<file path="src/rtl/i2c_bit_ctrl.sv">
// I2C master bit engine: executes START/WRITE/READ/STOP one at a time, aligned to
// the edges of the free-running scl_gen square wave; drives open-drain enables.
module i2c_bit_ctrl #(
  parameter int unsigned HOLD_CYC = 10,
  parameter int unsigned MID_CYC  = 1250
) (
  input  logic       CLK,
  input  logic       rst,
  input  logic       scl_gen,
  input  logic       cmd_valid,
  output logic       cmd_ready,
  input  logic [1:0] cmd,
  input  logic [7:0] wr_data,
  input  logic       rd_nack,
  output logic       rsp_valid,
  output logic [7:0] rd_data,
  output logic       ack_rx,
  output logic       err,
  output logic       busy,
  input  logic       sda_in,
  output logic       sda_oe,
  output logic       scl_oe
);

  typedef enum logic [2:0] {IDLE, START_A, START_B, BIT, STOP_A, STOP_B} state_e;
  typedef enum logic [1:0] {CMD_START = 2'd0, CMD_WRITE = 2'd1,
                            CMD_READ  = 2'd2, CMD_STOP  = 2'd3} cmd_e;

  localparam logic [11:0] HOLD_LAST = 12'(HOLD_CYC - 1);
  localparam logic [11:0] MID_LAST  = 12'(MID_CYC - 1);

  state_e      state_q, state_d;
  cmd_e        cmd_q, cmd_d;
  logic        scl_q;
  logic [11:0] cnt_q, cnt_d;
  logic        pend_q, pend_d;
  logic [7:0]  sh_q, sh_d;
  logic        nack_q, nack_d;
  logic [3:0]  bit_q, bit_d;
  logic        samp_q, samp_d;
  logic        sda_q, sda_d;
  logic        scl_oe_q, scl_oe_d;
  logic        busy_q, busy_d;
  logic        rsp_q, rsp_d;
  logic        err_q, err_d;
  logic        ack_q, ack_d;
  logic [7:0]  rdat_q, rdat_d;
  logic        rdy_q, rdy_d;

  logic rise, fall, hold_hit, mid_hit, accept;

  assign rise     = scl_gen & ~scl_q;
  assign fall     = ~scl_gen & scl_q;
  // An edge in the same cycle as a threshold wins: the action is skipped.
  assign hold_hit = ~rise & ~fall & (cnt_q == HOLD_LAST);
  assign mid_hit  = ~rise & ~fall & (cnt_q == MID_LAST);
  assign accept   = cmd_valid & rdy_q;

  always_comb begin
    state_d  = state_q;
    cmd_d    = cmd_q;
    pend_d   = pend_q;
    sh_d     = sh_q;
    nack_d   = nack_q;
    bit_d    = bit_q;
    samp_d   = samp_q;
    sda_d    = sda_q;
    busy_d   = busy_q;
    rsp_d    = 1'b0;
    err_d    = err_q;
    ack_d    = ack_q;
    rdat_d   = rdat_q;
    scl_oe_d = 1'b0;
    rdy_d    = 1'b0;
    cnt_d    = (rise || fall) ? '0 : ((cnt_q == '1) ? cnt_q : cnt_q + 12'd1);

    unique case (state_q)
      IDLE: begin
        if (accept) begin
          if (cmd_e'(cmd) != CMD_START && !busy_q) begin
            rsp_d = 1'b1;
            err_d = 1'b1;
          end else begin
            pend_d = 1'b1;
            cmd_d  = cmd_e'(cmd);
            sh_d   = wr_data;
            nack_d = rd_nack;
          end
        end else if (pend_q) begin
          // A fresh START aligns to a rise; everything else aligns to a fall.
          if (cmd_q == CMD_START && !busy_q) begin
            if (rise) begin
              state_d = START_A;
              pend_d  = 1'b0;
            end
          end else if (fall) begin
            pend_d = 1'b0;
            bit_d  = '0;
            unique case (cmd_q)
              CMD_START: state_d = START_B;
              CMD_STOP:  state_d = STOP_A;
              default:   state_d = BIT;
            endcase
          end
        end
      end
      START_A: begin
        if (fall) begin
          state_d = IDLE;
          rsp_d   = 1'b1;
          err_d   = 1'b0;
        end else if (mid_hit) begin
          sda_d  = 1'b1;
          busy_d = 1'b1;
        end
      end
      START_B: begin
        if (rise) state_d = START_A;
        else if (hold_hit) sda_d = 1'b0;
      end
      BIT: begin
        if (fall) begin
          if (bit_q == 4'd8) begin
            state_d = IDLE;
            rsp_d   = 1'b1;
            err_d   = 1'b0;
            if (cmd_q == CMD_READ) rdat_d = sh_q;
            else                   ack_d  = samp_q;
          end else begin
            bit_d = bit_q + 4'd1;
          end
        end else if (rise) begin
          if (bit_q == 4'd8) samp_d = sda_in;
          else               sh_d   = {sh_q[6:0], sda_in};
        end else if (hold_hit) begin
          if (cmd_q == CMD_WRITE) sda_d = (bit_q < 4'd8) ? ~sh_q[7] : 1'b0;
          else                    sda_d = (bit_q < 4'd8) ? 1'b0 : ~nack_q;
        end
      end
      STOP_A: begin
        if (rise) state_d = STOP_B;
        else if (hold_hit) sda_d = 1'b1;
      end
      STOP_B: begin
        if (mid_hit) begin
          sda_d   = 1'b0;
          busy_d  = 1'b0;
          state_d = IDLE;
          rsp_d   = 1'b1;
          err_d   = 1'b0;
        end
      end
      default: state_d = IDLE;
    endcase

    // SCL held low while owning the bus between commands; follows scl_gen while clocking.
    if (!busy_d || state_d == STOP_B)            scl_oe_d = 1'b0;
    else if (state_d == IDLE || state_d == STOP_A) scl_oe_d = 1'b1;
    else                                          scl_oe_d = ~scl_gen;

    rdy_d = (state_d == IDLE) && !pend_d && !rsp_d;
  end

  always_ff @(posedge CLK) begin
    scl_q <= scl_gen;
    if (rst) begin
      state_q  <= IDLE;
      cmd_q    <= CMD_START;
      cnt_q    <= '0;
      pend_q   <= 1'b0;
      sh_q     <= '0;
      nack_q   <= 1'b0;
      bit_q    <= '0;
      samp_q   <= 1'b0;
      sda_q    <= 1'b0;
      scl_oe_q <= 1'b0;
      busy_q   <= 1'b0;
      rsp_q    <= 1'b0;
      err_q    <= 1'b0;
      ack_q    <= 1'b0;
      rdat_q   <= '0;
      rdy_q    <= 1'b0;
    end else begin
      state_q  <= state_d;
      cmd_q    <= cmd_d;
      cnt_q    <= cnt_d;
      pend_q   <= pend_d;
      sh_q     <= sh_d;
      nack_q   <= nack_d;
      bit_q    <= bit_d;
      samp_q   <= samp_d;
      sda_q    <= sda_d;
      scl_oe_q <= scl_oe_d;
      busy_q   <= busy_d;
      rsp_q    <= rsp_d;
      err_q    <= err_d;
      ack_q    <= ack_d;
      rdat_q   <= rdat_d;
      rdy_q    <= rdy_d;
    end
  end

  assign cmd_ready = rdy_q;
  assign rsp_valid = rsp_q;
  assign rd_data   = rdat_q;
  assign ack_rx    = ack_q;
  assign err       = err_q;
  assign busy      = busy_q;
  assign sda_oe    = sda_q;
  assign scl_oe    = scl_oe_q;

endmodule
</file>
<file path="config.mk">
export PLATFORM = asap7
export DESIGN_NAME = i2c_bit_ctrl
export DESIGN_NICKNAME = d
export VERILOG_FILES = /design/src/rtl/i2c_bit_ctrl.sv
export SDC_FILE = /design/constraint.sdc
export NUM_CORES = 1
export LEC_CHECK = 0
export BUFFER_PORTS_ARGS = -buffer_cell BUFx4_ASAP7_75t_R
export CORE_ASPECT_RATIO = 0.9
export CORE_MARGIN = 1
export CORE_UTILIZATION = 65
export CORNER = TC
export CTS_BUF_LIST = BUFx2_ASAP7_75t_R BUFx4_ASAP7_75t_R BUFx8_ASAP7_75t_R
export DETAILED_ROUTE_END_ITERATION = 16
export PLACE_DENSITY_LB_ADDON = 0.12
export SYNTH_ARGS = -nofsm -noshare
export SYNTH_HDL_FRONTEND = slang
export SYNTH_SLANG_ARGS = --single-unit
export TNS_END_PERCENT = 50
</file>
<file path="constraint.sdc">
# times in ps, capacitances in fF
create_clock -name CLK -period 410 [get_ports CLK]
set_input_delay 41 -clock CLK [delete_from_list [all_inputs] [get_ports CLK]]
set_output_delay 41 -clock CLK [all_outputs]
set_load 0.5 [all_outputs]
</file>
==> impl_metrics.py, run 1 <==
metrics = {
    "run_status": {
        "status": "finished, final reports clean",
    },
    "floorplanning": {
        "die_w_um": 10.0,
        "die_h_um": 9.21,
        "die_area_um2": 92.2,
        "fp.coreArea_um2": 55.7,
        "num_io_pins": 31,
        "initial_core_util_pct": 67.4,
        "rows": 26,
    },
    "global_routing": {
        "grt_pass1_wl_um": 1020,
        "gr-usage-all-layers_pct": 8.28,
        "grt_max_degree": 20,
        "grt_pass1_vias": 2431,
        "grt_remaining_overflow": 0,
    },
    "timing": {
        "min_period_ps": 342,
        "finalSetupTns_ps": 0,
        "relSlewSlack_pct": 62.5,
        "fmax_ghz": 2.92,
        "rsz0062_at_grt": "false",
        "drv_slew": 0,
        "worstMarginPinSlew_ps": 120,
        "setup_viol": 0,
        "fin_hold_ws_ps": 11.6,
        "hold_violations": 0,
        "skew_ps": 5.87,
        "fin_crit_sh_pct": 83.4,
    },
    "power_and_ir_drop": {
        "pwr-share-comb_pct": 9.9,
        "p_int_mw": 0.174,
        "clkPwrFrac_pct": 28.0,
        "power_leakage_nw": 39.6,
        "switching_share_pct": 24.5,
        "pwr_density_cell_nw_per_um2": 5560,
        "p_switching_mw": 0.0564,
        "power_frac_seq_pct": 62.1,
        "peakVddDrop_mv": 2.15,
        "total_power_mw": 0.230,
    },
    "setup_path": {
        "max_stage_delay_ps": 85,
        "path_class": "flip-flop to flip-flop",
        "crit_family": "simple AND/OR/NAND/NOR gates",
        "r2r-end": "bit_q[2]$_SDFFE_PP0P_",
        "critPathMaxFanout": 11,
        "cp.depth": 6,
        "worstSetupEndpointType": "flip-flop",
        "startpoint_type": "flip-flop",
        "setup.worst_path.end": "bit_q[2]$_SDFFE_PP0P_",
        "r2r_start": "state_q[2]$_SDFF_PP0_",
        "slowest_stage": "DFFHQNx1",
        "path_buf_inv": 1,
        "critPathRequiredTime_ps": 450,
        "crit_arrival_ps": 382,
        "path_cells": "INVx1 -> OR3x1 -> OR2x2 -> AO21x1 -> OR5x1 -> AOI21x1",
        "r2r_cells": 6,
        "r2r_slack_ps": 68,
        "startpoint": "state_q[2]$_SDFF_PP0_",
    },
    "cts": {
        "cts_sinks": 48,
        "postCtsSetupBuffers": 0,
        "ctsResizeCount": 0,
        "clock_tree.root_cell": "BUFx2",
        "cts_tree": "built",
        "cts.clk_slew.worst_paths_ps": 42,
        "htree_levels": 2,
        "cts_hold_buf": 1,
        "clock_latency_ps": 56,
        "clk_path_buf_depth": 2,
        "cts_buffers": 5,
    },
    "job": {
        "cap_violations": 0,
    },
    "placed_design": {
        "hpwl_um": 469,
        "gp_congestion": 0.557,
        "io_buffers": 30,
    },
    "cells_and_area": {
        "fill_cells": 297,
        "syn2layout_area_growth_pct": 10.2,
        "layout-drive-gt1-share_pct": 32.0,
        "final_net_count": 337,
        "diodes": 0,
    },
    "yosys": {
        "yosysSeqAreaShare_pct": 37.3,
        "synth_top_cell_by_area": "DFFHQNx1",
        "syn-mean-instance-area_um2": 0.126,
        "synthDistinctLibCells": 37,
        "yosys_warnings": 1,
        "synth_top_flop_cell": "DFFHQNx1",
        "synth_area_leaders": "DFFHQNx1 37%, OA211x2 8.1%, NAND2x1 6.8%",
        "syn_nets": 315,
        "async_flop_share_pct": 0,
        "synth_cells": 299,
        "synthTopCellsByCount": "48 x DFFHQNx1, 43 x INVx1, 29 x NAND2x1",
        "synth.cell_area_um2": 37.6,
        "synth-seq-cells": 48,
        "synth_top_area_share_pct": 37.3,
        "synth.most_common_cell": "DFFHQNx1",
    },
    "min_path": {
        "hold_path_class": "input port to flip-flop",
        "hold_depth": 2,
    },
    "routing": {
        "ant_nets": 0,
        "viasPerCell": 6.96,
        "drc": 0,
        "drtPass1Iterations": 3,
        "drt_iter0_drc": 99,
        "vias": 2603,
        "wl_per_cell_um": 1.63,
        "routed_wl_um": 609,
    },
}
[registers in the layout (all words and copies together) (netlist names), 2 cells and up]
| name | flops |
|---|---|
| cnt_q | 12 |
| rd_data | 8 |
| sh_q | 8 |
| bit_q | 4 |
| state_q | 3 |
| cmd_q | 2 |
[per-layer routing]
layer  track usage (%)  vias up  wire length (µm)
M7                   0        -                 0
M6                   0        0                 0
M5                2.04        0                16
M4                3.03       19                54
M3                16.4      129               294
M2                18.7     1385               244
M1                   -     1070                 -
[worst min-delay path by stage]
| stage | from | endpoint | slack, ps |
|---|---|---|---|
| floorplan | scl_gen | scl_q$_DFF_P_ | 30 |
| global placement | scl_gen | scl_q$_DFF_P_ | 61 |
| detailed placement | scl_gen | scl_q$_DFF_P_ | 62 |
| CTS | scl_gen | scl_q$_DFF_P_ | 10 |
| global route | scl_gen | scl_q$_DFF_P_ | 8 |
| finish | scl_gen | scl_q$_DFF_P_ | 12 |
[power groups by stage]
stage	sequential, mW	clock, mW	combinational, mW
5_1_grt	0.143	0.0681	0.0238
2_1_floorplan	0.149	0	0.0170
4_1_cts	0.143	0.0656	0.0227
6_report	0.143	0.0646	0.0227
3_5_place_dp	0.149	0	0.0225
3_3_place_gp	0.149	0	0.0223
[layout make-up]
type | instances | area [µm²] | area share [%]
Clock inverter | 2 | 0.117 | 0.282
Clock buffer | 6 | 0.539 | 1.30
Inverter | 44 | 1.94 | 4.68
Tap cell | 52 | 1.52 | 3.66
Sequential cell | 48 | 14.0 | 33.8
Multi-Input combinational cell | 190 | 20.1 | 48.5
Timing Repair Buffer | 32 | 3.22 | 7.78
[logic make-up after synthesis]
family / synth area share [%]
simple gates: 26.8
buf+inv: 9.32
compound gates: 24.0
xor+xnor: 2.64
flops: 37.3
[stage by stage]
| stage | instance area, µm² | std cells | util [%] | setup WS, ps |
|---|---|---|---|---|
| floorplan | 37.6 | 299 | - | 126 |
| global placement | 40.7 | 365 | 73.0 | 79.6 |
| detailed placement | 40.7 | 365 | 73.0 | 77.1 |
| CTS | 41.4 | 374 | 74.3 | 70.5 |
| global route | 41.4 | 374 | 74.3 | 60.1 |
| finish | 41.4 | 374 | 74.3 | 67.9 |
[cells in the final DEF (no fill, tap or decap), types with 6 or more instances in the layout]
| master | n |
|---|---|
| AND2x2 | 11 |
| AND3x1 | 13 |
| AND4x1 | 10 |
| AO21x1 | 21 |
| AOI211x1 | 9 |
| BUFx2 | 6 |
| BUFx4 | 30 |
| DFFHQNx1 | 48 |
| INVx1 | 43 |
| NAND2x1 | 29 |
| NOR2x1 | 14 |
| OA211x2 | 26 |
| OA21x2 | 7 |
| OR3x1 | 12 |
No activity file was read; power rests on OpenSTA's default activity.
==> run 2: changes to the inputs <==
- CORE_UTILIZATION: 65 -> 61
- clock period: 410 -> 350 ps (I/O delays scaled with it)
==> run 2 against run 1 <==
Against the previous run: setup slack got worse by 17 ps; highest routed layer unchanged; clock skew down 0.16 ps; utilization decreased by 4.6 points; total power is 18% higher; via count rose by 0.31%; sequential power grew 17%; global-route usage grew 0.25 points; largest power group unchanged; combinational power increased by 18%.
==> impl_metrics.py, run 2 (synthesis gave the netlist of run 1 again) <==
metrics = {
    "setup_path": {
        "startpoint_type": "flip-flop",
        "path_class": "flip-flop to flip-flop",
        "slowest_stage": "DFFHQNx1",
        "critPathRequiredTime_ps": 397,
        "crit_family": "simple AND/OR/NAND/NOR gates",
        "crit_arrival_ps": 346,
        "path_cells": "OR5x1 -> OR4x2 -> NAND2x2 -> OR3x2 -> XOR2x1 -> AND2x2",
        "critPathMaxFanout": 5,
        "r2r_slack_ps": 51,
        "path_buf_inv": 0,
        "max_stage_delay_ps": 74,
        "worstSetupEndpointType": "flip-flop",
    },
    "cells_and_area": {
        "fill_cells": 334,
        "final_common_cell": "DFFHQNx1",
        "top_register": "cnt_q",
        "syn2layout_area_growth_pct": 11.1,
        "final_area_um2": 41.7,
        "largest_reg_flops": 12,
        "layout_common_cells": "48 x DFFHQNx1, 43 x INVx1, 30 x BUFx4",
        "final_core_util_pct": 69.7,
        "final_net_count": 340,
        "layout-drive-gt1-share_pct": 32.6,
        "diodes": 0,
    },
    "timing": {
        "fin_crit_sh_pct": 85.5,
        "finalSetupTns_ps": 0,
        "relSlewSlack_pct": 62.0,
        "worstMarginPinSlew_ps": 121,
        "hold_violations": 0,
        "fmax_ghz": 3.34,
        "setup_viol": 0,
        "fin_ws_ps": 50.8,
        "min_period_ps": 299,
        "skew_ps": 5.70,
        "drv_slew": 0,
        "rsz0062_at_grt": "false",
    },
    "placed_design": {
        "place_area_um2": 41.0,
        "dp_slack_ps": 55.8,
        "io_buffers": 30,
        "hpwl_um": 487,
        "gp_congestion": 0.534,
    },
    "power_and_ir_drop": {
        "switching_share_pct": 25.1,
        "clkPwrFrac_pct": 28.5,
        "peakVddDrop_mv": 1.88,
        "power_frac_seq_pct": 61.6,
        "p_int_mw": 0.204,
        "p_switching_mw": 0.0681,
        "pwr-share-comb_pct": 9.9,
        "pwr_density_cell_nw_per_um2": 6520,
        "total_power_mw": 0.272,
        "power_leakage_nw": 40.2,
    },
    "global_routing": {
        "grt_max_degree": 22,
        "grt_pass1_vias": 2440,
        "grt_remaining_overflow": 0,
        "grt_pass1_wl_um": 1090,
        "gr-usage-all-layers_pct": 8.53,
    },
    "job": {
        "cap_violations": 0,
    },
    "cts": {
        "cts_sinks": 48,
        "clock_latency_ps": 57,
        "cts_tree": "built",
        "cts.clk_slew.worst_paths_ps": 42,
        "cts_buffers": 5,
        "htree_levels": 2,
        "clk_path_buf_depth": 2,
        "clock_tree.root_cell": "BUFx2",
    },
    "routing": {
        "wl_per_cell_um": 1.71,
        "drc": 0,
        "ant_nets": 0,
        "m4_length_um": 35,
        "drtPass1Iterations": 3,
        "vias": 2611,
        "wl_m2_um": 281,
        "wl_m3_um": 317,
        "drt_iter0_drc": 95,
        "viasPerCell": 6.89,
        "routed_wl_um": 649,
    },
    "min_path": {
        "hold_path_class": "input port to flip-flop",
    },
    "floorplanning": {
        "initial_core_util_pct": 62.8,
        "rows": 27,
        "die_area_um2": 97.0,
        "fp.coreArea_um2": 59.8,
        "die_w_um": 10.3,
        "die_h_um": 9.44,
        "num_io_pins": 31,
    },
    "run_status": {
        "status": "finished, final reports clean",
    },
}
## run 2: cell type report
type,instances,area [µm²],area share (%)
Clock buffer,6,0.539,1.29
Inverter,44,1.94,4.65
Tap cell,54,1.57,3.77
Sequential cell,48,14.0,33.6
Clock inverter,2,0.117,0.280
Timing Repair Buffer,35,3.48,8.35
Multi-Input combinational cell,190,20.1,48.1
## run 2: path summary, 6_finish.rpt
check,from,to,depth (start not counted)
hold reg to reg,sh_q[5]$_SDFFE_PP0P_,sh_q[5]$_SDFFE_PP0P_,1
setup / recovery,cnt_q[3]$_SDFFE_PP0N_,cnt_q[4]$_SDFFE_PP0N_,6
setup reg to reg,cnt_q[3]$_SDFFE_PP0N_,cnt_q[4]$_SDFFE_PP0N_,6
hold / removal,scl_gen,scl_q$_DFF_P_,2
## run 2: per-stage QoR
| stage | cells | hold WS [ps] |
|---|---|---|
| floorplan | 299 | 24.4 |
| global placement | 370 | 56.3 |
| detailed placement | 370 | 56.3 |
| CTS | 379 | 5.01 |
| global route | 379 | 1.72 |
| finish | 379 | 7.55 |
## run 2: repair_timing
| action | CTS | global route |
|---|---|---|
| resized for setup | 0 | 0 |
| setup buffers | 0 | 0 |
| hold buffers | 1 | 0 |
| hold endpoints to repair | 1 | 0 |
## run 2: power groups by stage
stage                     combinational [mW]  clock [mW]  sequential, mW
after global placement                0.0262           0           0.175
after global routing                  0.0280      0.0821           0.168
after CTS                             0.0267      0.0776           0.168
final                                 0.0268      0.0775           0.168
after detailed placement              0.0265           0           0.175
after floorplan                       0.0199           0           0.174
## run 2: routing by layer
layer	part of all wire (%)	global-route usage, %	vias up
M1	-	-	1075
M2	43	19.2	1416
M3	49	17.7	98
M4	5.4	2.52	22
M5	2.3	1.86	0
M6	0	0	0
M7	0	0	-
==> run 3: changes to the inputs <==
- CELL_PAD_IN_SITES_DETAIL_PLACEMENT: default -> 0
- CELL_PAD_IN_SITES_GLOBAL_PLACEMENT: default -> 1
- CORE_UTILIZATION: 61 -> 48
==> run 3 against run 2 <==
Against the previous run: clock power barely moved; total power fell by 0.13%; sequential power about the same; final area rose by 0.42%; fmax is 0.84% lower; die area rose by 21%; cell count is 1.6% higher; combinational power is essentially flat; worst hold slack worse by 1.1 ps; first-iteration DRC count shrank 1.1%; sequential share of layout area shrank 0.14 points; utilization decreased by 14 points; critical path type unchanged; critical endpoint unchanged; largest power group unchanged; highest routed layer unchanged.
==> impl_metrics.py, run 3 (synthesis gave the netlist of run 1 again) <==
metrics = {
    "floorplanning": {
        "rows": 30,
        "die_w_um": 11.3,
        "fp.coreArea_um2": 75.2,
        "initial_core_util_pct": 49.9,
        "die_h_um": 10.4,
        "num_io_pins": 31,
        "die_area_um2": 118,
    },
    "power_and_ir_drop": {
        "total_power_mw": 0.272,
        "pwr_density_cell_nw_per_um2": 6480,
        "peakVddDrop_mv": 1.92,
        "power_leakage_nw": 40.2,
    },
    "cells_and_area": {
        "layout_common_cells": "48 x DFFHQNx1, 43 x INVx1, 30 x BUFx4",
        "final_net_count": 340,
        "diodes": 0,
        "regArea_um2": 14.0,
        "fill_cells": 439,
        "top_register": "cnt_q",
        "largest_reg_flops": 12,
        "syn2layout_area_growth_pct": 11.5,
        "final_common_cell": "DFFHQNx1",
        "multi_input_area_um2": 20.1,
        "layout-drive-gt1-share_pct": 32.6,
        "stdcell_count": 385,
    },
    "timing": {
        "drv_slew": 0,
        "fin_hold_ws_ps": 6.50,
        "skew_ps": 5.30,
        "setup_viol": 0,
        "worstMarginPinSlew_ps": 120,
        "relSlewSlack_pct": 62.6,
        "fmax_ghz": 3.31,
        "finalSetupTns_ps": 0,
        "fin_crit_sh_pct": 86.2,
        "hold_violations": 0,
        "min_period_ps": 302,
        "rsz0062_at_grt": "false",
    },
    "cts": {
        "cts_sinks": 48,
        "clk_path_buf_depth": 2,
        "cts_tree": "built",
        "clock_latency_ps": 57,
        "htree_levels": 2,
        "cts.clk_slew.worst_paths_ps": 43,
        "clock_tree.root_cell": "BUFx2",
        "ctsResizeCount": 0,
        "cts_buffers": 5,
    },
    "global_routing": {
        "grt_pass1_wl_um": 1110,
        "gr-usage-all-layers_pct": 7.23,
        "grt_remaining_overflow": 0,
        "grt_max_degree": 22,
        "grt_pass1_vias": 2421,
    },
    "routing": {
        "ant_nets": 0,
        "vias": 2595,
        "wl_m2_um": 290,
        "drt_iter0_drc": 94,
        "drc": 0,
        "wl_per_cell_um": 1.71,
        "drtPass1Iterations": 4,
        "routed_wl_um": 660,
        "wl_m3_um": 300,
        "m4_length_um": 46,
        "viasPerCell": 6.74,
    },
    "setup_path": {
        "path_class": "flip-flop to flip-flop",
        "max_stage_delay_ps": 75,
        "path_buf_inv": 0,
        "path_cells": "OR5x1 -> OR4x2 -> NAND2x2 -> OR3x2 -> XOR2x1 -> AND2x2",
        "worstSetupEndpointType": "flip-flop",
        "critPathMaxFanout": 5,
        "crit_arrival_ps": 348,
        "crit_family": "simple AND/OR/NAND/NOR gates",
        "startpoint_type": "flip-flop",
        "critPathRequiredTime_ps": 396,
        "slowest_stage": "DFFHQNx1",
    },
    "job": {
        "cap_violations": 0,
    },
    "placed_design": {
        "gp_congestion": 0.539,
        "place_inst": 376,
        "io_buffers": 30,
        "hpwl_um": 491,
    },
    "min_path": {
        "hold_path_class": "input port to flip-flop",
    },
    "run_status": {
        "status": "finished, final reports clean",
    },
}
-- run 3: cell counts in the layout (fill, tap and decap cells not counted) --
No cell type changed its count.
-- run 3: final timing paths --
check	startpoint	endpoint	slack (ps)	depth (start not counted)
setup / recovery	cnt_q[2]$_SDFFE_PP0N_	cnt_q[4]$_SDFFE_PP0N_	48	6
hold / removal	scl_gen	scl_q$_DFF_P_	6	2
setup reg to reg	cnt_q[2]$_SDFFE_PP0N_	cnt_q[4]$_SDFFE_PP0N_	48	6
hold reg to reg	sh_q[5]$_SDFFE_PP0P_	sh_q[5]$_SDFFE_PP0P_	61	1
-- run 3: what timing repair did --
action | 4_1_cts | 5_1_grt
hold endpoints to repair | 1 | 0
setup buffers | 0 | 0
hold buffers | 1 | 0
-- run 3: area by class of cell --
| class | instances | share of cell area (%) |
|---|---|---|
| Clock inverter | 2 | 0.278 |
| Clock buffer | 6 | 1.29 |
| Tap cell | 60 | 4.18 |
| Sequential cell | 48 | 33.4 |
| Timing Repair Buffer | 35 | 8.32 |
| Multi-Input combinational cell | 190 | 47.9 |
| Inverter | 44 | 4.63 |
-- run 3: power breakdown --
part / switching, mW / total [mW] / internal, mW
combinational: 0.0132 / 0.0267 / 0.0134
clock: 0.0516 / 0.0773 / 0.0257
sequential: 0.00299 / 0.168 / 0.165
-- run 3: metrics by stage --
step	utilization, %	instance area (µm²)	setup WS (ps)
floorplan	-	37.6	66.4
global placement	54.7	41.2	58.3
detailed placement	54.7	41.2	51.8
CTS	55.7	41.9	49.6
global route	55.7	41.9	38.7
finish	55.7	41.9	48.3
-- run 3: layer usage --
layer	part of all wire [%]	track usage [%]	vias up
M7	0	0	-
M6	0	0	0
M5	3.3	2.29	0
M4	7.0	2.44	22
M3	45	13.2	99
M2	44	17.6	1399
M1	-	-	1075
